The PDK used here is IHP SG13G2 with a modified .lib file: the timing, capacitance and power values were changed, while the .lef, .gds and wire RC files are unchanged. All results below are for the modified .lib, and differ from what the original PDK gives.

[src/rtl/rtc_time_core.sv]
`default_nettype none
// ============================================================================
// Module      : rtc_time_core
// Description : RTC calendar/time counter. Loads validated INIT_* fields on
//               a load strobe, advances sec..year on each enabled 1 Hz tick,
//               and emits registered per-unit rollover strobes.
// Revision    : 1.0 - initial release
// ============================================================================
module rtc_time_core #(
  parameter int YEAR_W = 7
) (
  input  logic              clk,
  input  logic              rst_n,
  input  logic              en_i,
  input  logic              tick_i,
  input  logic              load_i,
  input  logic [5:0]        init_sec_i,
  input  logic [5:0]        init_min_i,
  input  logic [6:0]        init_hours_i,
  input  logic [2:0]        init_dow_i,
  input  logic [4:0]        init_dom_i,
  input  logic [3:0]        init_month_i,
  input  logic [YEAR_W-1:0] init_year_i,
  output logic [5:0]        cur_sec_o,
  output logic [5:0]        cur_min_o,
  output logic [6:0]        cur_hours_o,
  output logic [2:0]        cur_dow_o,
  output logic [4:0]        cur_dom_o,
  output logic [3:0]        cur_month_o,
  output logic [YEAR_W-1:0] cur_year_o,
  output logic              sec_strb_o,
  output logic              min_strb_o,
  output logic              hour_strb_o,
  output logic              day_strb_o,
  output logic              year_wrap_o,
  output logic              load_err_o
);

  localparam logic [YEAR_W-1:0] c_YEAR_MAX = YEAR_W'(99);

  // Year is offset from 2000, so every year divisible by 4 in range is leap.
  function automatic logic [4:0] f_days_in_month(input logic [3:0] month,
                                                 input logic [1:0] year_lsb);
    logic [4:0] days;
    case (month)
      4'd4, 4'd6, 4'd9, 4'd11: days = 5'd30;
      4'd2:                    days = (year_lsb == 2'd0) ? 5'd29 : 5'd28;
      default:                 days = 5'd31;
    endcase
    return days;
  endfunction

  // Current time state; hours are split into value, 12 h mode and PM flag.
  logic [5:0]        r_sec;
  logic [5:0]        r_min;
  logic [4:0]        r_hr;
  logic              r_mode;
  logic              r_pm;
  logic [2:0]        r_dow;
  logic [4:0]        r_dom;
  logic [3:0]        r_month;
  logic [YEAR_W-1:0] r_year;
  logic              r_sec_strb;
  logic              r_min_strb;
  logic              r_hour_strb;
  logic              r_day_strb;
  logic              r_year_wrap;
  logic              r_load_err;

  // Load validation
  logic [4:0] w_init_hr;
  logic       w_init_mode;
  logic       w_init_pm;
  logic [4:0] w_init_dim;
  logic       w_hr_ok;
  logic       w_load_ok;

  assign w_init_hr   = init_hours_i[4:0];
  assign w_init_mode = init_hours_i[5];
  assign w_init_pm   = init_hours_i[6];
  assign w_init_dim  = f_days_in_month(init_month_i, init_year_i[1:0]);

  assign w_hr_ok = w_init_mode ? ((w_init_hr >= 5'd1) && (w_init_hr <= 5'd12))
                               : ((w_init_hr <= 5'd23) && !w_init_pm);

  assign w_load_ok = (init_sec_i <= 6'd59) && (init_min_i <= 6'd59) && w_hr_ok &&
                     (init_dow_i != 3'd0) &&
                     (init_month_i >= 4'd1) && (init_month_i <= 4'd12) &&
                     (init_year_i <= c_YEAR_MAX) &&
                     (init_dom_i >= 5'd1) && (init_dom_i <= w_init_dim);

  // Next-state values for one accepted tick
  logic [5:0]        w_nxt_sec;
  logic [5:0]        w_nxt_min;
  logic [4:0]        w_nxt_hr;
  logic              w_nxt_pm;
  logic [2:0]        w_nxt_dow;
  logic [4:0]        w_nxt_dom;
  logic [3:0]        w_nxt_month;
  logic [YEAR_W-1:0] w_nxt_year;
  logic              w_min_roll;
  logic              w_hour_roll;
  logic              w_day_roll;
  logic              w_year_roll;
  logic [4:0]        w_cur_dim;

  assign w_cur_dim = f_days_in_month(r_month, r_year[1:0]);

  // Cascade seconds -> minutes -> hours -> calendar for a single tick.
  always_comb begin
    w_nxt_sec   = r_sec;
    w_nxt_min   = r_min;
    w_nxt_hr    = r_hr;
    w_nxt_pm    = r_pm;
    w_nxt_dow   = r_dow;
    w_nxt_dom   = r_dom;
    w_nxt_month = r_month;
    w_nxt_year  = r_year;
    w_min_roll  = 1'b0;
    w_hour_roll = 1'b0;
    w_day_roll  = 1'b0;
    w_year_roll = 1'b0;

    if (r_sec == 6'd59) begin
      w_nxt_sec  = 6'd0;
      w_min_roll = 1'b1;
      if (r_min == 6'd59) begin
        w_nxt_min   = 6'd0;
        w_hour_roll = 1'b1;
        if (!r_mode) begin
          if (r_hr == 5'd23) begin
            w_nxt_hr   = 5'd0;
            w_day_roll = 1'b1;
          end else begin
            w_nxt_hr = r_hr + 5'd1;
          end
        end else begin
          // 12 h clock reads 12,1..11; the meridian flips on 11->12 and a
          // new day starts only when that flip goes from PM to AM.
          if (r_hr == 5'd12) begin
            w_nxt_hr = 5'd1;
          end else if (r_hr == 5'd11) begin
            w_nxt_hr   = 5'd12;
            w_nxt_pm   = ~r_pm;
            w_day_roll = r_pm;
          end else begin
            w_nxt_hr = r_hr + 5'd1;
          end
        end
      end else begin
        w_nxt_min = r_min + 6'd1;
      end
    end else begin
      w_nxt_sec = r_sec + 6'd1;
    end

    if (w_day_roll) begin
      w_nxt_dow = (r_dow == 3'd7) ? 3'd1 : (r_dow + 3'd1);
      if (r_dom == w_cur_dim) begin
        w_nxt_dom = 5'd1;
        if (r_month == 4'd12) begin
          w_nxt_month = 4'd1;
          if (r_year == c_YEAR_MAX) begin
            w_nxt_year  = '0;
            w_year_roll = 1'b1;
          end else begin
            w_nxt_year = r_year + YEAR_W'(1);
          end
        end else begin
          w_nxt_month = r_month + 4'd1;
        end
      end else begin
        w_nxt_dom = r_dom + 5'd1;
      end
    end
  end

  // Time registers: load has priority and swallows a coincident tick.
  always_ff @(posedge clk or negedge rst_n) begin
    if (!rst_n) begin
      r_sec       <= 6'd0;
      r_min       <= 6'd0;
      r_hr        <= 5'd0;
      r_mode      <= 1'b0;
      r_pm        <= 1'b0;
      r_dow       <= 3'd1;
      r_dom       <= 5'd1;
      r_month     <= 4'd1;
      r_year      <= '0;
      r_sec_strb  <= 1'b0;
      r_min_strb  <= 1'b0;
      r_hour_strb <= 1'b0;
      r_day_strb  <= 1'b0;
      r_year_wrap <= 1'b0;
      r_load_err  <= 1'b0;
    end else begin
      r_sec_strb  <= 1'b0;
      r_min_strb  <= 1'b0;
      r_hour_strb <= 1'b0;
      r_day_strb  <= 1'b0;
      r_year_wrap <= 1'b0;
      r_load_err  <= 1'b0;
      if (load_i) begin
        if (w_load_ok) begin
          r_sec   <= init_sec_i;
          r_min   <= init_min_i;
          r_hr    <= w_init_hr;
          r_mode  <= w_init_mode;
          r_pm    <= w_init_pm;
          r_dow   <= init_dow_i;
          r_dom   <= init_dom_i;
          r_month <= init_month_i;
          r_year  <= init_year_i;
        end else begin
          r_load_err <= 1'b1;
        end
      end else if (tick_i && en_i) begin
        r_sec       <= w_nxt_sec;
        r_min       <= w_nxt_min;
        r_hr        <= w_nxt_hr;
        r_pm        <= w_nxt_pm;
        r_dow       <= w_nxt_dow;
        r_dom       <= w_nxt_dom;
        r_month     <= w_nxt_month;
        r_year      <= w_nxt_year;
        r_sec_strb  <= 1'b1;
        r_min_strb  <= w_min_roll;
        r_hour_strb <= w_hour_roll;
        r_day_strb  <= w_day_roll;
        r_year_wrap <= w_year_roll;
      end
    end
  end

  assign cur_sec_o   = r_sec;
  assign cur_min_o   = r_min;
  assign cur_hours_o = {r_pm, r_mode, r_hr};
  assign cur_dow_o   = r_dow;
  assign cur_dom_o   = r_dom;
  assign cur_month_o = r_month;
  assign cur_year_o  = r_year;
  assign sec_strb_o  = r_sec_strb;
  assign min_strb_o  = r_min_strb;
  assign hour_strb_o = r_hour_strb;
  assign day_strb_o  = r_day_strb;
  assign year_wrap_o = r_year_wrap;
  assign load_err_o  = r_load_err;

endmodule
`default_nettype wire

[config.mk]
export PLATFORM = ihp-sg13g2
export DESIGN_NAME = rtc_time_core
export DESIGN_NICKNAME = d
export VERILOG_FILES = /design/src/rtl/rtc_time_core.sv
export SDC_FILE = /design/constraint.sdc
export NUM_CORES = 1
export LEC_CHECK = 0
export BUFFER_PORTS_ARGS = -buffer_cell sg13g2_buf_4
export CORE_MARGIN = 20
export CORE_UTILIZATION = 55
export DETAILED_ROUTE_END_ITERATION = 10
export GPL_TIMING_DRIVEN = 0
export LIB_FILES = /design/modified/sg13g2_stdcell_typ_1p20V_25C.lib
export PLACE_DENSITY = 0.81
export SETUP_SLACK_MARGIN = 0.5
export SLEW_MARGIN = 30
export SYNTH_ARGS = -nofsm -noshare
export SYNTH_HDL_FRONTEND = slang
export SYNTH_SLANG_ARGS = --single-unit
[constraint.sdc]
create_clock -name clk -period 2.8 [get_ports clk]
set_input_delay 0.7 -clock clk [delete_from_list [all_inputs] [get_ports clk]]
set_output_delay 0.7 -clock clk [all_outputs]
set_load 0.05 [all_outputs]
[ihp-sg13g2_excerpts/config.mk]
# Some lines of ihp-sg13g2/config.mk
# The design's config.mk overrides what is set with ?=.
export DONT_USE_CELLS += \
sg13g2_lgcp_1 \
sg13g2_sighold \
sg13g2_slgcp_1 \
sg13g2_dfrbp_2
export MIN_ROUTING_LAYER    ?= Metal2
export MAX_ROUTING_LAYER    ?= Metal5
[ihp-sg13g2_excerpts/tech.lef]
# Some lines of ihp-sg13g2/lef/sg13g2_tech.lef
LAYER Metal2
  TYPE ROUTING ;
  DIRECTION VERTICAL ;
  PITCH 0.48 ;
  WIDTH 0.20 ;
END Metal2
LAYER Metal3
  TYPE ROUTING ;
  DIRECTION HORIZONTAL ;
  PITCH 0.42 ;
  WIDTH 0.20 ;
END Metal3
LAYER Metal4
  TYPE ROUTING ;
  DIRECTION VERTICAL ;
  PITCH 0.48 ;
  WIDTH 0.20 ;
END Metal4
LAYER Metal5
  TYPE ROUTING ;
  DIRECTION HORIZONTAL ;
  PITCH 0.42 ;
  WIDTH 0.20 ;
END Metal5
# Some lines of ihp-sg13g2/lef/sg13g2_stdcell.lef
SITE CoreSite
  CLASS CORE ;
  SIZE 0.48 BY 3.78 ;
END CoreSite
[ihp-sg13g2_excerpts/setRC.tcl]
# Some lines of ihp-sg13g2/setRC.tcl
# kohm/um and pF/um, for estimates until the routed wires are extracted.
set_layer_rc -layer Metal2 -resistance 2.53519E-03 -capacitance 1.69121E-04
set_layer_rc -layer Metal3 -resistance 1.54329E-03 -capacitance 1.82832E-04
set_layer_rc -layer Metal4 -resistance 6.31424E-04 -capacitance 1.66454E-04
set_layer_rc -layer Metal5 -resistance 6.84051E-04 -capacitance 8.57431E-05
set_wire_rc -signal -resistance 2.07259E-03 -capacitance 1.73072E-04
set_wire_rc -clock -resistance 2.48603E-03 -capacitance 1.44812E-04
[ihp-sg13g2_excerpts/modified/cells.lib]
/* modified .lib: these are not the original PDK's values */
/* An excerpt, not the whole library; the values are the modified ones that the flow read. Cells:
   for some kinds of gate, the type with the most instances after synthesis of the first run. Some
   cells of the worst setup path after layout of the first run are included. Some of that path's
   arcs have their delay table, with only the index points near the path's slews and loads. Further
   tables are examples, with their first few index points only. Other cells, attributes and tables
   are omitted. */
/* /design/modified/sg13g2_stdcell_typ_1p20V_25C.lib (modified) */
library (sg13g2_stdcell_typ_1p20V_25C) {
  delay_model : table_lookup;
  capacitive_load_unit (1,pf);
  leakage_power_unit : "1pW";
  time_unit : "1ns";
  voltage_unit : "1V";
  nom_voltage : 1.2;
  power_lut_template (POWER_7x7ds1) {
    variable_1 : input_transition_time;
    variable_2 : total_output_net_capacitance;
  }
  lu_table_template (TIMING_DELAY_7x7ds1) {
    variable_1 : input_net_transition;
    variable_2 : total_output_net_capacitance;
  }
  power_lut_template (passive_POWER_7x1ds1) {
    variable_1 : input_transition_time;
  }
  cell (sg13g2_a21oi_1) {
    area : 9.072;
    cell_leakage_power : 131.649;
    pin (Y) {
      direction : "output";
      function : "!((A1*A2)+B1)";
      timing () {
        related_pin : "A1";
        timing_sense : negative_unate;
        timing_type : combinational;
        cell_rise (TIMING_DELAY_7x7ds1) {
          index_1 ("0.0186, 0.0966");
          index_2 ("0.001, 0.0234, 0.039");
          values ( \
            "0.0516012, 0.196573, 0.29561", \
            "0.0799126, 0.232278, 0.331781" \
          );
        }
      }
    }
    pin (A1) {
      direction : "input";
      capacitance : 0.00298378;
    }
    pin (A2) {
      direction : "input";
      capacitance : 0.003019;
    }
    pin (B1) {
      direction : "input";
      capacitance : 0.00284951;
    }
  }
  cell (sg13g2_and2_1) {
    area : 9.072;
    cell_leakage_power : 94.9509;
    pin (X) {
      direction : "output";
      function : "(A*B)";
      timing () {
        related_pin : "A";
        timing_sense : positive_unate;
        timing_type : combinational;
        cell_rise (TIMING_DELAY_7x7ds1) {
          index_1 ("0.0186, 0.0966, 0.174");
          index_2 ("0.001, 0.0234");
          values ( \
            "0.0875127, 0.178308", \
            "0.130003, 0.222083", \
            "0.157887, 0.251057" \
          );
        }
      }
    }
    pin (A) {
      direction : "input";
      capacitance : 0.00340703;
    }
    pin (B) {
      direction : "input";
      capacitance : 0.0033984;
    }
  }
  cell (sg13g2_buf_1) {
    area : 7.2576;
    cell_leakage_power : 75.0156;
    pin (X) {
      direction : "output";
      function : "A";
      timing () {
        related_pin : "A";
        timing_sense : positive_unate;
        timing_type : combinational;
        cell_rise (TIMING_DELAY_7x7ds1) {
          index_1 ("0.0186, 0.0966, 0.174, 0.3294, 0.6408");
          index_2 ("0.001, 0.0234, 0.039, 0.0648");
          values ( \
            "0.0506949, 0.117621, 0.162069, 0.235435", \
            "0.0846338, 0.152213, 0.196733, 0.269984", \
            "0.105864, 0.174195, 0.21863, 0.292005", \
            "0.135566, 0.206758, 0.25111, 0.324153", \
            "0.175497, 0.253988, 0.297959, 0.37091" \
          );
        }
      }
    }
    pin (A) {
      direction : "input";
      capacitance : 0.00276134;
    }
  }
  cell (sg13g2_buf_16) {
    area : 45.36;
    pin (X) {
      direction : "output";
      function : "A";
      timing () {
        related_pin : "A";
        timing_sense : positive_unate;
        timing_type : combinational;
        cell_rise (TIMING_DELAY_7x7ds1) {
          index_1 ("0.0186, 0.0966");
          index_2 ("0.001, 0.3744, 0.624");
          values ( \
            "0.057089, 0.132541, 0.177483", \
            "0.0954822, 0.172152, 0.216999" \
          );
        }
      }
    }
    pin (A) {
      direction : "input";
      capacitance : 0.0208009;
    }
  }
  cell (sg13g2_buf_8) {
    area : 23.5872;
    pin (X) {
      direction : "output";
      function : "A";
      timing () {
        related_pin : "A";
        timing_sense : positive_unate;
        timing_type : combinational;
        cell_rise (TIMING_DELAY_7x7ds1) {
          index_1 ("0.0186, 0.0966, 0.174");
          index_2 ("0.001, 0.1872, 0.312");
          values ( \
            "0.0569878, 0.131285, 0.17603", \
            "0.0955521, 0.171049, 0.215641", \
            "0.120642, 0.198141, 0.242638" \
          );
        }
      }
    }
    pin (A) {
      direction : "input";
      capacitance : 0.0104503;
    }
  }
  cell (sg13g2_dfrbpq_1) {
    area : 48.9888;
    cell_leakage_power : 326.73;
    pin (Q) {
      direction : "output";
      function : "IQ";
      timing () {
        related_pin : "CLK";
        timing_sense : non_unate;
        timing_type : rising_edge;
        cell_rise (TIMING_DELAY_7x7ds1) {
          index_1 ("0.0186, 0.0966");
          index_2 ("0.001, 0.0234");
          values ( \
            "0.2204, 0.312394", \
            "0.273375, 0.36618" \
          );
        }
      }
    }
    pin (CLK) {
      direction : "input";
      capacitance : 0.00318513;
      internal_power () {
        rise_power (passive_POWER_7x1ds1) {
          index_1 ("0.0186, 0.0966, 0.174");
          values ( \
            "0.0213203, 0.0205748, 0.0206257" \
          );
        }
      }
    }
    pin (D) {
      direction : "input";
      capacitance : 0.00163256;
    }
    pin (RESET_B) {
      direction : "input";
      capacitance : 0.00584966;
    }
    ff (IQ,IQN) {
      clear : "RESET_B'";
      clocked_on : "CLK";
      next_state : "D";
    }
  }
  cell (sg13g2_inv_1) {
    area : 5.4432;
    cell_leakage_power : 59.223;
    pin (Y) {
      direction : "output";
      function : "!(A)";
      timing () {
        related_pin : "A";
        timing_sense : negative_unate;
        timing_type : combinational;
        cell_rise (TIMING_DELAY_7x7ds1) {
          index_1 ("0.0186, 0.0966, 0.174");
          index_2 ("0.001, 0.0234, 0.039");
          values ( \
            "0.0230325, 0.0950845, 0.143513", \
            "0.0446134, 0.142664, 0.193023", \
            "0.0553944, 0.180354, 0.236585" \
          );
        }
      }
    }
    pin (A) {
      direction : "input";
      capacitance : 0.00329757;
    }
  }
  cell (sg13g2_mux2_1) {
    area : 18.144;
    cell_leakage_power : 283.29;
    pin (X) {
      direction : "output";
      function : "(!S*A0)+(S*A1)";
      timing () {
        related_pin : "A0";
        timing_sense : positive_unate;
        timing_type : combinational;
        cell_rise (TIMING_DELAY_7x7ds1) {
          index_1 ("0.0186, 0.0966, 0.174");
          index_2 ("0.001, 0.0234");
          values ( \
            "0.130641, 0.247419", \
            "0.189366, 0.306694", \
            "0.229328, 0.348133" \
          );
        }
      }
    }
    pin (A0) {
      direction : "input";
      capacitance : 0.00336447;
    }
    pin (A1) {
      direction : "input";
      capacitance : 0.00349038;
    }
    pin (S) {
      direction : "input";
      capacitance : 0.00611088;
    }
  }
  cell (sg13g2_nand2_1) {
    area : 7.2576;
    cell_leakage_power : 62.5591;
    pin (Y) {
      direction : "output";
      function : "!(A*B)";
    }
    pin (A) {
      direction : "input";
      capacitance : 0.00328996;
    }
    pin (B) {
      direction : "input";
      capacitance : 0.00339506;
    }
  }
  cell (sg13g2_nand3_1) {
    area : 9.072;
    pin (Y) {
      direction : "output";
      function : "!(A*B*C)";
      timing () {
        related_pin : "A";
        timing_sense : negative_unate;
        timing_type : combinational;
        cell_rise (TIMING_DELAY_7x7ds1) {
          index_1 ("0.0966, 0.174, 0.3294");
          index_2 ("0.001, 0.0234, 0.039");
          values ( \
            "0.0655613, 0.176049, 0.235406", \
            "0.0811865, 0.221476, 0.287672", \
            "0.101703, 0.292258, 0.375337" \
          );
        }
      }
    }
    pin (A) {
      direction : "input";
      capacitance : 0.00328294;
    }
    pin (B) {
      direction : "input";
      capacitance : 0.00343082;
    }
    pin (C) {
      direction : "input";
      capacitance : 0.00339625;
    }
  }
  cell (sg13g2_nand4_1) {
    area : 10.8864;
    pin (Y) {
      direction : "output";
      function : "!(A*B*C*D)";
      timing () {
        related_pin : "B";
        timing_sense : negative_unate;
        timing_type : combinational;
        cell_fall (TIMING_DELAY_7x7ds1) {
          index_1 ("0.174, 0.3294");
          index_2 ("0.001, 0.0234");
          values ( \
            "0.153663, 0.414421", \
            "0.189083, 0.487881" \
          );
        }
      }
    }
    pin (A) {
      direction : "input";
      capacitance : 0.00327297;
    }
    pin (B) {
      direction : "input";
      capacitance : 0.00343179;
    }
    pin (C) {
      direction : "input";
      capacitance : 0.00345314;
    }
    pin (D) {
      direction : "input";
      capacitance : 0.00341925;
    }
  }
  cell (sg13g2_nor2_1) {
    area : 7.2576;
    cell_leakage_power : 76.2896;
    pin (Y) {
      direction : "output";
      function : "!(A+B)";
      timing () {
        related_pin : "A";
        timing_sense : negative_unate;
        timing_type : combinational;
        cell_rise (TIMING_DELAY_7x7ds1) {
          index_1 ("0.0186, 0.0966");
          index_2 ("0.001, 0.0234, 0.039");
          values ( \
            "0.0398505, 0.164271, 0.249561", \
            "0.0623301, 0.193838, 0.279415" \
          );
        }
      }
      internal_power () {
        related_pin : "B";
        rise_power (POWER_7x7ds1) {
          index_1 ("0.0186, 0.0966");
          index_2 ("0.001, 0.0234, 0.039");
          values ( \
            "0.00405789, 0.00481687, 0.00482143", \
            "0.00390635, 0.00435673, 0.00442126" \
          );
        }
      }
    }
    pin (A) {
      direction : "input";
      capacitance : 0.00422655;
    }
    pin (B) {
      direction : "input";
      capacitance : 0.00405749;
    }
  }
  cell (sg13g2_o21ai_1) {
    area : 9.072;
    cell_leakage_power : 158.3;
    pin (Y) {
      direction : "output";
      function : "!((A1+A2)*B1)";
      timing () {
        related_pin : "A1";
        timing_sense : negative_unate;
        timing_type : combinational;
        cell_rise (TIMING_DELAY_7x7ds1) {
          index_1 ("0.0186, 0.0966");
          index_2 ("0.001, 0.0234");
          values ( \
            "0.0661731, 0.221391", \
            "0.0943948, 0.253472" \
          );
        }
      }
      internal_power () {
        related_pin : "B1";
        rise_power (POWER_7x7ds1) {
          index_1 ("0.0186, 0.0966, 0.174");
          index_2 ("0.001, 0.0234");
          values ( \
            "0.00286539, 0.00373432", \
            "0.0026059, 0.00333497", \
            "0.00285678, 0.00309022" \
          );
        }
      }
    }
    pin (A1) {
      direction : "input";
      capacitance : 0.00380985;
    }
    pin (A2) {
      direction : "input";
      capacitance : 0.00377488;
    }
    pin (B1) {
      direction : "input";
      capacitance : 0.00362688;
    }
  }
  cell (sg13g2_or3_1) {
    area : 12.7008;
    cell_leakage_power : 115.827;
    pin (X) {
      direction : "output";
      function : "(A+B+C)";
      timing () {
        related_pin : "A";
        timing_sense : positive_unate;
        timing_type : combinational;
        cell_rise (TIMING_DELAY_7x7ds1) {
          index_1 ("0.0186, 0.0966");
          index_2 ("0.001, 0.0234");
          values ( \
            "0.0800499, 0.163924", \
            "0.130748, 0.215111" \
          );
        }
      }
    }
    pin (A) {
      direction : "input";
      capacitance : 0.00256829;
    }
    pin (B) {
      direction : "input";
      capacitance : 0.00250235;
    }
    pin (C) {
      direction : "input";
      capacitance : 0.00237905;
    }
  }
  cell (sg13g2_xnor2_1) {
    area : 14.5152;
    cell_leakage_power : 138.285;
    pin (Y) {
      direction : "output";
      function : "!(A^B)";
      timing () {
        related_pin : "A";
        timing_sense : non_unate;
        timing_type : combinational;
        cell_rise (TIMING_DELAY_7x7ds1) {
          index_1 ("0.0186, 0.0966, 0.174");
          index_2 ("0.001, 0.0234, 0.039");
          values ( \
            "0.0718029, 0.246068, 0.364778", \
            "0.108158, 0.28853, 0.40772", \
            "0.130742, 0.325204, 0.445425" \
          );
        }
      }
    }
    pin (A) {
      direction : "input";
      capacitance : 0.00680237;
    }
    pin (B) {
      direction : "input";
      capacitance : 0.00615686;
    }
  }
}
Results with the modified .lib:
# After elaboration in Yosys (flattened, before gate mapping)
# Index checks and enable logic that the tools add are counted.
classes:
  n_bitwise: 1
  eq_ne: 21
  n_div: 0
  add_sub_neg: 7
  n_shift: 0
  mux: 79
  n_mul: 0
  n_reduce_logical: 33
  n_lt_le_gt_ge: 10
op_table:
  columns: ["op", "n"]
  rows:
  - ["5-bit 2-to-1 mux", 14]
  - ["6-bit 2-to-1 mux", 9]
  - ["7-bit 2-to-1 mux", 7]
  - ["1-bit 2-to-1 mux", 36]
  - ["4-bit 2-to-1 mux", 6]
  - ["4-bit equality test, second input constant", 5]
  - ["4-bit by 3-bit equality test with 1-bit output, second input constant", 4]
  - ["2-bit nonzero test", 8]
  - ["3-bit 2-to-1 mux", 5]
  - ["6-bit by 1-bit adder with 6-bit output, second input constant", 2]
  - ["6-bit equality test, second input constant", 2]
  - ["6-bit <= comparator, second input constant", 2]
  - ["1-bit logical AND", 11]
  - ["5-bit by 1-bit adder with 5-bit output, second input constant", 2]
  - ["5-bit by 4-bit equality test with 1-bit output, second input constant", 2]
  - ["5-bit by 1-bit greater-or-equal comparator with 1-bit output, second input constant", 2]
  - ["4-bit by 2-bit equality test with 1-bit output, second input constant", 2]
  - ["2-bit one-hot mux with 2 select lines", 2]
  - ["4-bit AND reduction", 2]
  - ["4-bit OR reduction", 2]
  - ["7-bit by 1-bit adder with 7-bit output, second input constant", 1]
  - ["7-bit equality test, second input constant", 1]
  - ["7-bit <= comparator, second input constant", 1]
  - ["7-bit AND reduction", 1]
  - ["other kinds (19)", 22]
word_totals:
  latch_bits: 0
  register_bits: 44
  wordCells: 166
  rom_bits: 0
  mem_count: 0
  output_inout_bits: 44
  ramBits: 0
  inputBits: 43

# Logic depth before layout (Yosys ltp)
# Gate-level depths: netlist of the first run.
depth:
  ltp_word: 12
  mapped_depth: 12
  depth_no_buf: 9

# Worst setup path before layout of the first run
# OpenSTA, ideal clock, no wires.
synth_path:
  kind: "input-to-reg"
  from: "input port load_i"
  to: "register r_year[1] (netlist: cur_year_o[1])"
  required_ns: 2.597
  setup_slack_ns: 0.482
  cell_stages: 11
  arrival_ns: 2.115
  cell_sequence: "nand3b_1 -> buf_1 -> inv_4 -> nand2_2 -> or4_1 -> buf_4 -> inv_4 -> buf_8 -> nand4_1 -> xnor2_1 -> a221oi_1"
synth_via:
  elab_chain_cells: 2
  elab_cells_between_ends: 7
  classes_between: "1 x eq/ne; 1 x mux; 5 x reduce/logical"
synth_lines:
  columns: ["element", "line_no", "text"]
  rows:
  - ["start, declared", "16", "input logic load_i,"]
  - ["2-bit by 1-bit != test with 1-bit output (no line) / 2-bit nonzero test (equally long branches)", null, null]
  - ["5-bit AND reduction (no line)", null, null]
  - ["end signal, assigned", "213", "r_year <= init_year_i;"]
  - ["end signal, assigned", "225", "r_year <= w_nxt_year;"]
  - ["end, declared", "62", "logic [YEAR_W-1:0] r_year;"]
# Parallel ways exist; a longest one is shown, timed or not.
# A chain may end at the register's enable or synchronous reset.

# Worst setup path after layout of the first run
layout_path:
  from: "input port load_i"
  to: "register r_min[1] (netlist: cur_min_o[1])"
layout_via:
  elab_chain_cells: 2
  elab_cells_between_ends: 5
  classes_between: "1 x eq/ne; 1 x mux; 3 x reduce/logical"
layout_lines:
  columns: ["element", "line_no", "text"]
  rows:
  - ["2-bit by 1-bit != test with 1-bit output (no line) / 2-bit nonzero test (equally long branches)", null, null]
  - ["3-bit AND reduction (no line)", null, null]
  - ["end signal, assigned", "206", "r_min <= init_min_i;"]
  - ["end signal, assigned", "219", "r_min <= w_nxt_min;"]
  - ["end, declared", "55", "logic [5:0] r_min;"]
# Parallel ways exist; a longest one is shown, timed or not.

# The excerpt's cells in the synthesized netlist of the first run
synth_cells_by_type:
  columns: ["lib_cell", "n", "area_um2"]
  rows:
  - ["dfrbpq_1", 44, 2155.5]
  - ["o21ai_1", 40, 362.9]
  - ["nor2_1", 38, 275.8]
  - ["nand2_1", 35, 254.0]
  - ["nand3_1", 34, 308.4]
  - ["a21oi_1", 30, 272.2]
  - ["inv_1", 27, 147.0]
  - ["buf_1", 15, 108.9]
  - ["nand4_1", 14, 152.4]
  - ["mux2_1", 9, 163.3]
  - ["or3_1", 6, 76.2]
  - ["and2_1", 6, 54.4]
  - ["buf_8", 1, 23.6]
  - ["xnor2_1", 1, 14.5]
  - ["other types (21)", 101, 1153.5]
  - ["all cells", 401, 5522.5]

# Slew, load and delay along the final worst setup path of the first run
# Extracted parasitics: loads include the wires, and delays are computed at the effective capacitance, not at the whole load.
layout_path_start:
  kind: "input-to-reg"
  port_arrival_ns: 0.7000
layout_arcs:
  columns: ["lib_cell", "arc", "edge_in_out", "input_wire_delay_ns", "in_slew_ns", "fanout", "load_pF", "cell_delay_ns", "t_out_ns"]
  rows:
  - ["buf_16", "A->X", "rise->rise", 0.0006, 0.0011, 2, 0.0177, 0.0518, 0.7524]
  - ["buf_8", "A->X", "rise->rise", 0.0002, 0.0179, 4, 0.0237, 0.0656, 0.8182]
  - ["buf_1", "A->X", "rise->rise", 0.0005, 0.0252, 3, 0.0219, 0.1159, 0.9346]
  - ["buf_1", "A->X", "rise->rise", 0.0001, 0.0983, 8, 0.0520, 0.2335, 1.1683]
  - ["buf_1", "A->X", "rise->rise", 0.0010, 0.2205, 3, 0.0220, 0.1795, 1.3488]
  - ["buf_1", "A->X", "rise->rise", 0.0003, 0.1008, 8, 0.0549, 0.2425, 1.5916]
  - ["buf_1", "A->X", "rise->rise", 0.0008, 0.2326, 3, 0.0203, 0.1768, 1.7692]
  - ["buf_1", "A->X", "rise->rise", 0.0001, 0.0945, 8, 0.0520, 0.2322, 2.0015]
  - ["nand4_1", "B->Y", "rise->fall", 0.0011, 0.2208, 1, 0.0041, 0.2018, 2.2044]
  - ["nand3_1", "A->Y", "fall->rise", 0.0000, 0.1394, 1, 0.0036, 0.0891, 2.2936]
layout_capture:
  arrival_ns: 2.2936
  required_ns: 2.8696
  setup_slack_ns: 0.5760

Results with the modified .lib:
==> flow_results.org, run 1 <==
** STA
- The routed design could run at a clock period as short as 2220 ps.
- Final number of max-transition violations :: 0
- RSZ-0062 raised after global routing :: true
- Timing would allow up to ~450 MHz.
- For the final routed database, the setup TNS stands at 0 ps.
- The count of endpoints failing hold in the final timing report came to 0.
- Measured against its own limit, the worst slew margin works out to around 86%.
- After layout, the worst path uses about four fifths of the clock period.
- Setup violations, final :: 0
- Pins over their fanout limit :: 0
- Clock skew after layout :: slightly above 9 ps
- Slew at the pin closest to its max-slew limit :: roughly 340 ps

** Yosys
- Sequential element share of the synthesized area :: about two fifths
- The synthesized design contains 44 register bits.
- By area the synthesized netlist is led by sg13g2_dfrbpq_1 39%, sg13g2_o21ai_1 6.6%, sg13g2_nand3_1 5.6%.
- In the synthesized netlist the dominant register cell turns out to be sg13g2_dfrbpq_1.
- Avg Synthesized Cell Area :: approximately 14 µm²
- In this run the cell area of the synthesized design comes to 5520 µm².
- Cell with the most instances after synthesis :: sg13g2_dfrbpq_1
- In this run the biggest area consumer among cell types represents roughly two fifths of the synthesized area.
- For this run, the number of Yosys warnings is 1.
- When the netlist entered floorplanning its net count stood at 444.
- In this run, distinct cell masters in the synthesized netlist total 35.
- Library cell with the largest summed area after synthesis :: sg13g2_dfrbpq_1
- By count the netlist is led by 44 x sg13g2_dfrbpq_1, 40 x sg13g2_o21ai_1, 38 x sg13g2_nor2_1.
- After technology mapping, the gate count stands at 401.

** Detailed routing
- Routed length on Metal3 :: between 7000 and 8000 µm
- In the detailed route, the total length drawn on Metal4 is roughly 1200 µm.
- Detailed-router iteration count before antenna repair :: 4
- After detailed routing, the number of remaining DRC violations is 0.
- After detailed routing, the total wire length is around 16000 µm.
- Once detail routing completed, the nets flagged for antenna violations numbered 0.
- Number of DRC violations after detailed-routing iteration 0 :: about 400
- Via Count :: between 3000 and 4000
- Routed wire length per instance :: between 20 and 30 µm
- After detailed routing, the wire length on Metal2 is around 7400 µm.
- Using the TritonRoute via totals, the vias-per-cell ratio works out to about 6.7.

** Global routing
- Pin count of the biggest net entering global routing :: 9
- Overflow after GRT :: 0
- The number of antenna violations at the first check in global routing is 0.
- Wire length of the first global-routing pass :: about 24000 µm
- Global routing used 11.0% of the available tracks across all layers.
- Vias in the first global route :: 3608

** Clocking
- The clock reaches the later pin of the worst-skew pair after approximately 250 ps.
- CTS built an H-tree with a depth of 3.
- The tree is rooted in a sg13g2_buf_4.
- Max Root-Sink Buffers :: 2
- TritonCTS clock tree :: done
- Clock tree sinks :: 44
- TritonCTS buffer count :: 9
- Clock slew at the register clock pins of the worst setup and hold paths :: approximately 60 ps

** Status
- Run status :: finished clean

** Critical path
- Along the worst path, the maximum fanout reaches 8.
- Class of the most critical setup path :: in -> reg
- The worst setup path is captured at a flop.
- Startpoint kind of the worst setup timing path :: primary input
- STA puts the critical path data arrival time at ~2300 ps.
- Data on the critical path is required at its endpoint by ~2900 ps.

** Die
- Area of the core :: roughly 9400 µm²
- Die Y-Extent :: approximately 140 µm
- The die covers between 15000 and 20000 µm².
- During tapcell insertion the tool placed 0 well taps.
- Once the floorplan was initialized, standard cells occupied ~59% of the core.
- Boundary Pins :: 87
- DIE WIDTH :: 140 µm
- In this run the core area contains 25 standard-cell rows.

** Run
- Max cap viols :: 0

** Final layout
- Cells with a size suffix above 1 make up roughly a quarter of the layout.
- The area growth from synthesis to layout is 36.6%.
- Final design instance area without fill :: about 7500 µm²
- Counting the fill cells in the layout gives ~420.
- Total Nets Final :: between 500 and 600
- The repair_antennas step left the layout with diodes totalling 0.

** Power
- Dividing total power by cell area gives a power density of about 510 nW/µm².
- Leakage dissipation :: ~150 nW
- Across the VDD grid, the largest voltage drop is about 6000 µV.

** Hold path
- In this run the worst hold path is classified as reg -> reg.

** Placement
- Port buffering added 86 buffers.
- Final HPWL DP :: around 12000 µm
- Post-placement cell area :: just under 7000 µm²
- Routability cong. :: 0.548
registers in the layout, summed over array words and instances, names as in the netlist, 3 cells and up:
signal,flops
cur_sec_o,6
r_hr,5
cur_min_o,6
cur_month_o,4
cur_year_o,7
cur_dom_o,5
cur_dow_o,3
power breakdown:
| group | internal [mW] | switching (mW) |
|---|---|---|
| combinational | 0.553 | 0.731 |
| sequential | 2.07 | 0.166 |
| clock | 0.154 | 0.177 |
| total | 2.78 | 1.07 |
per-layer routing:
metal | global-route usage [%] | vias to the layer above | part of all wire (%)
Metal1 | - | 1799 | -
Metal2 | 26.5 | 1733 | 46
Metal3 | 17.8 | 235 | 46
Metal4 | 0.764 | 8 | 7.6
Metal5 | 0 | - | 0.34
cell type report:
class | count | area [µm²] | share of cell area (%)
inverters | 30 | 183 | 2.43
clock inverters | 4 | 21.8 | 0.289
plain buffers | 18 | 169 | 2.24
clock buffers | 12 | 152 | 2.02
flip-flops and latches | 44 | 2170 | 28.8
repair buffers | 143 | 1770 | 23.5
multi-input cells | 309 | 3070 | 40.7
stage by stage:
step | util [%] | total power, mW | std cells | hold WS (ps) | worst slack, ps
floorplan | - | 3.01 | 401 | 426 | 518
global placement | 71.8 | 3.40 | 487 | 415 | 129
detailed placement | 73.7 | 3.46 | 511 | 419 | -175
CTS | 76.9 | 3.78 | 540 | 446 | 508
global route | 80.0 | 3.97 | 560 | 474 | 485
finish | 80.0 | 3.85 | 560 | 442 | 576
timing repair:
action,4_1_cts,5_1_grt
gates resized for setup,11,20
setup endpoints to repair,32,25
pin swaps,6,9
hold buffers,0,0
setup buffers,13,20
logic make-up after synthesis:
kind of cell,synth area share (%)
multiplexers,2.96
flip-flops,39.0
XOR/XNOR,0.263
buffers and inverters,6.01
AO/OA/AOI/OAI,18.6
AND/OR/NAND/NOR,33.2
path summary, 6_finish.rpt:
kind	startpoint	endpoint	slack, ps	cells past startpoint
min in group asynchronous	rst_n	day_strb_o$_DFF_PN0_	900	2
setup reg to reg	cur_month_o[0]$_DFFE_PN1P_	cur_year_o[1]$_DFFE_PN0P_	660	10
hold reg to reg	cur_dom_o[4]$_DFFE_PN0P_	cur_dom_o[4]$_DFFE_PN0P_	440	2
max in group asynchronous	rst_n	sec_strb_o$_DFF_PN0_	1470	3
setup / recovery	load_i	cur_min_o[1]$_DFFE_PN0P_	580	10
hold / removal	cur_dom_o[4]$_DFFE_PN0P_	cur_dom_o[4]$_DFFE_PN0P_	440	2
critical path: stages:
cell            delay [ps]
sg13g2_buf_16           50
sg13g2_buf_8            70
sg13g2_buf_1           120
sg13g2_buf_1           230
sg13g2_buf_1           180
sg13g2_buf_1           240
sg13g2_buf_1           180
sg13g2_buf_1           230
sg13g2_nand4_1         200
sg13g2_nand3_1          90
cells in the final DEF, fill, tap and decap left out, drive strengths merged, types with 7 or more instances in the layout:
cell type	n
a21o	7
a21oi	31
a221oi	10
a22oi	13
buf	173
dfrbpq	44
inv	34
mux2	9
nand2	37
nand2b	8
nand3	34
nand3b	7
nand4	14
nor2	39
nor3	14
nor4	10
o21ai	40
No activity file was read; power rests on OpenSTA's default activity.
==> run 2: changes to the inputs <==
--- a/config.mk
+++ b/config.mk
@@ -7,11 +7,11 @@
 export LEC_CHECK = 0
 export BUFFER_PORTS_ARGS = -buffer_cell sg13g2_buf_4
 export CORE_MARGIN = 20
-export CORE_UTILIZATION = 55
+export CORE_UTILIZATION = 50
 export DETAILED_ROUTE_END_ITERATION = 10
 export GPL_TIMING_DRIVEN = 0
 export LIB_FILES = /design/modified/sg13g2_stdcell_typ_1p20V_25C.lib
-export PLACE_DENSITY = 0.81
+export PLACE_DENSITY = 0.78
 export SETUP_SLACK_MARGIN = 0.5
 export SLEW_MARGIN = 30
 export SYNTH_ARGS = -nofsm -noshare
==> constraint.sdc (replaced) <==
create_clock -name clk -period 2 [get_ports clk]
set_input_delay 0.5 -clock clk [delete_from_list [all_inputs] [get_ports clk]]
set_output_delay 0.5 -clock clk [all_outputs]
set_load 0.05 [all_outputs]
Results with the modified .lib:
==> flow_results.org, run 2 (synthesized netlist as in run 1, its figures left out) <==
** Status
- Run status :: complete, but fails checks
- Failing checks :: setup timing

** STA
- The number of max-fanout violations in the final report came to 0.
- Setup violations, final :: 23
- Post-route setup slack :: -251 ps
- Clock skew after layout :: ~8.6 ps
- Worst slew margin relative to its limit :: a little over four fifths
- Derived from the worst setup path, the maximum achievable clock frequency is roughly 440 MHz.
- In the finished design, the share of the clock period the worst path needs comes to 113%.
- The max-slew violation count is 0.
- RSZ-0062 raised after global routing :: true
- For the pin with the worst max-slew slack, the measured transition is just over 400 ps.
- Final min period :: ~2300 ps
- Summed over all failing endpoints, the final setup total negative slack is -1910 ps.
- Final Hold Violating Endpoints :: 0

** Power
- Part of the power in combinational logic :: between 30% and 40%
- The clock network is responsible for under 10% of the overall power.
- Switching power as a share of total power :: 29.7%
- Internal power contribution :: 4.24 mW
- Switching power of the nets :: between 1.5 and 2 mW
- Cell Pwr Density :: roughly 650 nW/µm²
- Register share of total power :: between 50 and 60%
- Leakage dissipation :: 165 nW
- Across the VDD grid, the largest voltage drop is around 7000 µV.

** Clocking
- The clock passes through at most 2 buffers.
- TritonCTS clock tree :: done
- Clock slew at the register clock pins of the worst setup and hold paths :: ~60 ps
- For the worst-skew pair, the clock arrives at the later sink with an insertion delay of 260 ps.
- Buffers inserted to repair hold after CTS numbered 0.
- The H-tree was split into 3 levels.
- The clock drives 44 sinks.
- Clock tree synthesis selected as its root buffer the cell sg13g2_buf_4.
- In this run, CTS created clock tree buffers numbering 9.

** Global routing
- The via count of the first global-routing pass came to approximately 3900.
- The total overflow left after global routing is 0.
- The first global-routing pass estimated 28100 µm of wire.
- Tot GR Track Use :: approximately an eighth
- Antenna violations before repair :: 0
- Pin count of the biggest net entering global routing :: 9

** Final layout
- The library cell used most frequently in the layout, excluding fill and tap cells, is sg13g2_buf_1.
- Layout Area Growth over Synthesis :: 67.3%
- Number of flip-flops in the largest register :: 7
- The net count of the finished layout is 680.
- Filler cell count :: ~330
- Most frequent cells in the layout :: 99 x sg13g2_buf_1, 94 x sg13g2_buf_4, 40 x sg13g2_o21ai_1, 34 x sg13g2_nand3_1, 31 x sg13g2_nor2_1
- The number of antenna diodes in the final layout is 0.
- Cells fill between 80 and 90% of the core in the end.
- Fraction of layout instances using a drive strength above 1 :: between 30% and 40%

** Placement
- During placement, the flow inserted port buffers numbering between 80 and 90.
- After legalization and detailed placement, the total HPWL measured between 10000 and 15000 µm.
- Routability cong. :: approximately 0.54

** Detailed routing
- Using the TritonRoute via totals, the vias-per-cell ratio works out to 7.40.
- Dividing the detail-routed wire length by the instance count gives ~35 µm.
- Number of DRC violations after detailed-routing iteration 0 :: roughly 840
- Wirelength, routed :: around 22000 µm
- For this run, design rule violations remaining after detail routing come to 0.
- The first detailed-routing pass ran for 5 iterations.
- Detailed routing inserted a total of between 4000 and 5000 vias.
- In this run the remaining antenna-violating nets after routing total 0.

** Critical path
- Class of the most critical setup path :: reg -> reg
- Reg2Reg Setup Slack :: -250 ps
- Endpoint required time on the critical path :: approximately 2000 ps
- STA classifies the critical path startpoint as a flop.
- In this run the critical register-to-register path is launched from cur_min_o[0]$_DFFE_PN0P_.
- Data on the critical path arrives at its endpoint at roughly 2300 ps.
- CP Capture Type :: flop
- Endpoint of the most critical register-to-register path :: cur_year_o[1]$_DFFE_PN0P_
- Worst Reg-to-Reg Cells :: 12
- Highest fanout seen on the critical path :: 5
- The critical path ends at cur_year_o[1]$_DFFE_PN0P_.
- The critical path starts at cur_min_o[0]$_DFFE_PN0P_.

** Die
- The floorplan has 27 rows.
- Overall die area :: roughly 21000 µm²
- The initial utilization of the core area, before any placement, comes to about half.
- Boundary Pins :: just under 90
- Die Y-Extent :: 145 µm
- Area of the core :: around 11000 µm²
- Tap Count :: 0
- DIE WIDTH :: between 100 and 150 µm

** Hold path
- The tightest min-delay check is of the reg -> reg type.

** Run
- Max-cap violations in this run came to 0.
run 2: critical path, stage by stage, from the launching register on:
cell and delay, ps:
sg13g2_dfrbpq_2 300, sg13g2_buf_8 90, sg13g2_nand2_2 90, sg13g2_nor2_2 90, sg13g2_nand4_1 230, sg13g2_or4_1 350, sg13g2_buf_8 120, sg13g2_inv_8 30
sg13g2_buf_16 70, sg13g2_buf_16 60, sg13g2_nand4_1 150, sg13g2_xnor2_1 220, sg13g2_a221oi_1 220
run 2: final cells by class:
| class | instances | area, µm² | share of cell area, % |
|---|---|---|---|
| multi-input combinational | 309 | 3220 | 34.9 |
| timing repair buffer | 225 | 3120 | 33.8 |
| sequential | 44 | 2200 | 23.8 |
| buffer | 18 | 316 | 3.42 |
| inverter | 30 | 207 | 2.24 |
| clock buffer | 12 | 152 | 1.65 |
| clock inverter | 4 | 21.8 | 0.236 |
run 2: worst min path at each step:
stage                     slack, ps  depth (start not counted)                     start                        to
after floorplan                 430                          2          r_pm$_DFFE_PN0P_          r_pm$_DFFE_PN0P_
after global placement          410                          2  cur_dom_o[4]$_DFFE_PN0P_  cur_dom_o[4]$_DFFE_PN0P_
after detailed placement        420                          2  cur_dom_o[4]$_DFFE_PN0P_  cur_dom_o[4]$_DFFE_PN0P_
after CTS                       450                          2  cur_dom_o[4]$_DFFE_PN0P_  cur_dom_o[4]$_DFFE_PN0P_
after global routing            460                          3             init_sec_i[5]  cur_sec_o[5]$_DFFE_PN0P_
final                           450                          2  cur_dom_o[4]$_DFFE_PN0P_  cur_dom_o[4]$_DFFE_PN0P_
run 2: repair_timing:
action / CTS / global route
setup buffers: 78 / 37
endpoints found under the hold margin: 0 / 0
pin swaps: 42 / 37
endpoints found under the setup margin: 42 / 43
resized for setup: 90 / 59
run 2: through the flow:
stage               total power, mW  worst slack (ps)  std cells  area (µm²)  hold slack (ps)
floorplan                      4.25             -96.5        401        5630              426
global placement               4.81              -409        487        6880              415
detailed placement             4.89              -762        511        7050              422
CTS                            5.67              53.4        605        8470              451
global route                   6.17              -301        642        9240              457
finish                         6.03              -251        642        9240              453
run 2: power by group through the flow:
stage	Combinational, mW	Sequential (mW)	Clock (mW)
detailed placement	1.70	3.19	0
CTS	2.09	3.11	0.464
global placement	1.60	3.20	0
finish	2.40	3.14	0.487
floorplan	0.771	3.48	0
global route	2.50	3.16	0.516
run 2: per-layer routing:
layer,track usage [%],vias to the layer above,wire [µm]
Metal1,-,1972,-
Metal2,30.7,2238,9960
Metal3,16.8,509,9160
Metal4,1.01,30,3040
Metal5,0.117,-,167
==> run 3: changes to the inputs <==
--- a/config.mk
+++ b/config.mk
@@ -5,14 +5,15 @@
 export SDC_FILE = /design/constraint.sdc
 export NUM_CORES = 1
 export LEC_CHECK = 0
-export BUFFER_PORTS_ARGS = -buffer_cell sg13g2_buf_4
 export CORE_MARGIN = 20
-export CORE_UTILIZATION = 50
+export CORE_UTILIZATION = 55
 export DETAILED_ROUTE_END_ITERATION = 10
+export DONT_BUFFER_PORTS = 1
 export GPL_TIMING_DRIVEN = 0
 export LIB_FILES = /design/modified/sg13g2_stdcell_typ_1p20V_25C.lib
-export PLACE_DENSITY = 0.78
+export PLACE_DENSITY = 0.74
 export SETUP_SLACK_MARGIN = 0.5
+export SKIP_LAST_GASP = 1
 export SLEW_MARGIN = 30
 export SYNTH_ARGS = -nofsm -noshare
 export SYNTH_HDL_FRONTEND = slang
Results with the modified .lib:
==> flow_results.org, run 3 (synthesized netlist as in run 1, its figures left out) <==
** Status
- The run finished, with violations left.
- The final reports fail on setup timing.

** Detailed routing
- Detailed routing placed a total of around 7400 µm of wire on Metal3.
- Detailed-router iteration count before antenna repair :: 5
- Remaining antenna violation count after routing :: 0
- DRC violations left :: 0
- Via Count :: ~3700
- After detailed routing, the average wire length per cell comes to between 30 and 40 µm.
- Via/cell ratio :: 7.41
- Wirelength, routed :: between 15000 and 20000 µm
- After detailed routing, the wire length on Metal2 is between 8000 and 9000 µm.
- In this run, the number of DRC markers left after iteration 0 of detailed routing was 398.
- Wire segments on Metal4 add up to roughly 1600 µm in the final route.

** Clocking
- The cell sitting at the root of the clock tree is a sg13g2_buf_4.
- After clock tree synthesis, the clock-pin slew on the worst setup and hold paths is about 60 ps.
- TritonCTS built the clock tree.
- Max H-tree Level :: 3
- TritonCTS buffer count :: 9
- Insertion delay of the later-clocked pin in the worst-skew pair :: ~260 ps
- Clock tree sinks :: 44
- In this run the deepest clock path goes through 2 buffers.
- Hold-fix buffer count after cts :: 0

** STA
- RSZ-0062 raised after global routing :: true
- Final worst-path cycle share :: 111%
- Headroom to the max-slew limit came out at roughly four fifths.
- Pins over their fanout limit :: 0
- Final Hold Violating Endpoints :: 0
- Maximum achievable frequency :: 450 MHz
- Summed negative setup slack over all endpoints :: -2230 ps
- For the finished layout, the period the worst path requires is about 2200 ps.
- Setup violations, final :: 18
- For the pin with the worst max-slew slack, the measured transition is between 500 and 600 ps.
- Clock skew after layout :: between 10 and 15 ps
- Minimum hold slack :: 374 ps
- The max-slew violation count was 0.
- Post-route setup slack :: -223 ps

** Critical path
- STA classifies the critical path startpoint as a flop.
- CP Capture Type :: flop
- Class of the most critical setup path :: reg -> reg
- Arrival time of data at the critical path endpoint :: 2280 ps
- Highest fanout seen on the critical path :: 7
- For the worst setup path, the data required time is slightly above 2000 ps.

** Global routing
- Pin count of the biggest net entering global routing :: 45
- Wire length of the first global-routing pass :: 23500 µm
- Tot GR Track Use :: 10.8%
- Vias in the first global route :: roughly 3300
- Overflow after GRT :: 0
- Antenna violations before repair :: 0

** Die
- The core region is 9430 µm².
- Boundary Pins :: 87
- Starting utilization of the core area :: between 50 and 60%
- The die is between 100 and 150 µm wide.
- Die Y-Extent :: approximately 140 µm
- Tap Count :: 0
- Row count :: 25
- The floorplan step defined a die boundary enclosing approximately 20000 µm².

** Final layout
- The library cells used most frequently in the layout, excluding fill and tap cells, are 62 x sg13g2_buf_1, 40 x sg13g2_o21ai_1, 34 x sg13g2_nand3_1, 32 x sg13g2_nor2_1, 30 x sg13g2_nand2_1.
- The area growth from synthesis to layout is 29.7%.
- Most common cell after layout, fill and taps aside :: sg13g2_buf_1
- Once layout is complete, the cells apart from fillers number a little over 500.
- Final design instance area without fill :: between 7000 and 8000 µm²
- The register with the most flip-flops in the layout has 7 of them.
- Antenna diode instance count :: 0
- Fraction of layout instances using a drive strength above 1 :: roughly 25%
- After filler insertion, the fill cell instance count of the layout stands at about 400.
- Total Nets Final :: between 500 and 600

** Power
- Power spread over the standard cell area amounts to 739 nW/µm².
- Max IR drop VDD :: roughly 9800 µV
- For this design the static power due to leakage is approximately 180 nW.
- Total power for the finished layout comes to approximately 5.3 mW.

** Placement
- The HPWL after detailed placement is 11300 µm.
- Post-placement cell area :: 5750 µm²
- Once placement completed, the tool counted placed cells totaling about 420.
- Count of buffers inserted at the top-level ports :: 0
- The congestion estimate from routability-driven global placement came to around 0.56.

** Run
- Across the run, the number of max-cap violations was 0.

** Hold path
- Kind of path behind the tightest hold check :: in -> async
run 3: cell count changes in the layout (fill, tap and decap cells not counted), sizes merged:
cell  before  now
buf      255  118
run 3: final timing paths:
check	cells after the start	to	slack (ps)	from
min	0	cur_dom_o[1]$_DFFE_PN0P_	370	rst_n
max reg2reg	11	cur_year_o[1]$_DFFE_PN0P_	-220	cur_min_o[1]$_DFFE_PN0P_
max	11	cur_year_o[1]$_DFFE_PN0P_	-220	cur_min_o[1]$_DFFE_PN0P_
min in group clk	2	cur_year_o[0]$_DFFE_PN0P_	380	init_year_i[0]
max in group asynchronous	0	cur_year_o[6]$_DFFE_PN0P_	1540	rst_n
min reg2reg	2	r_pm$_DFFE_PN0P_	500	r_pm$_DFFE_PN0P_
run 3: report_power, final:
part	internal, mW	switching (mW)
registers	2.94	0.608
logic	0.630	0.649
clock network	0.215	0.248
run 3: layout make-up:
type                            instances  area, µm²  area share, %
Inverter                               30        200           2.79
Timing Repair Buffer                   88       1090           15.3
Clock buffer                           12        152           2.13
Sequential cell                        44       2200           30.7
Buffer                                 18        281           3.93
Clock inverter                          4       21.8          0.304
Multi-Input combinational cell        309       3220           44.9
run 3: timing repair:
action,CTS,global route
resized for setup,63,45
setup buffers,41,31
pin swaps,23,33
endpoints found under the setup margin,43,42
run 3: worst max-delay path: stages (launching register included):
cell and delay, ps:
sg13g2_dfrbpq_2 440, sg13g2_nand2_2 150, sg13g2_nor2_2 80, sg13g2_nand4_1 200
sg13g2_or4_1 340, sg13g2_buf_8 110, sg13g2_inv_8 30, sg13g2_buf_8 70
sg13g2_buf_16 60, sg13g2_nand4_1 190, sg13g2_xnor2_1 200, sg13g2_a221oi_1 140
run 3: metrics by stage:
stage	util [%]	setup WS (ps)
2_1_floorplan	-	-96.5
3_3_place_gp	59.7	-343
3_5_place_dp	60.9	-803
4_1_cts	70.3	-179
5_1_grt	75.9	-277
6_report	75.9	-223
run 3: routing by layer:
metal / GRT usage, % / share of wire [%]
Metal5: 0 / 0.31
Metal4: 0.645 / 9.5
Metal3: 16.9 / 43
Metal2: 27.0 / 47
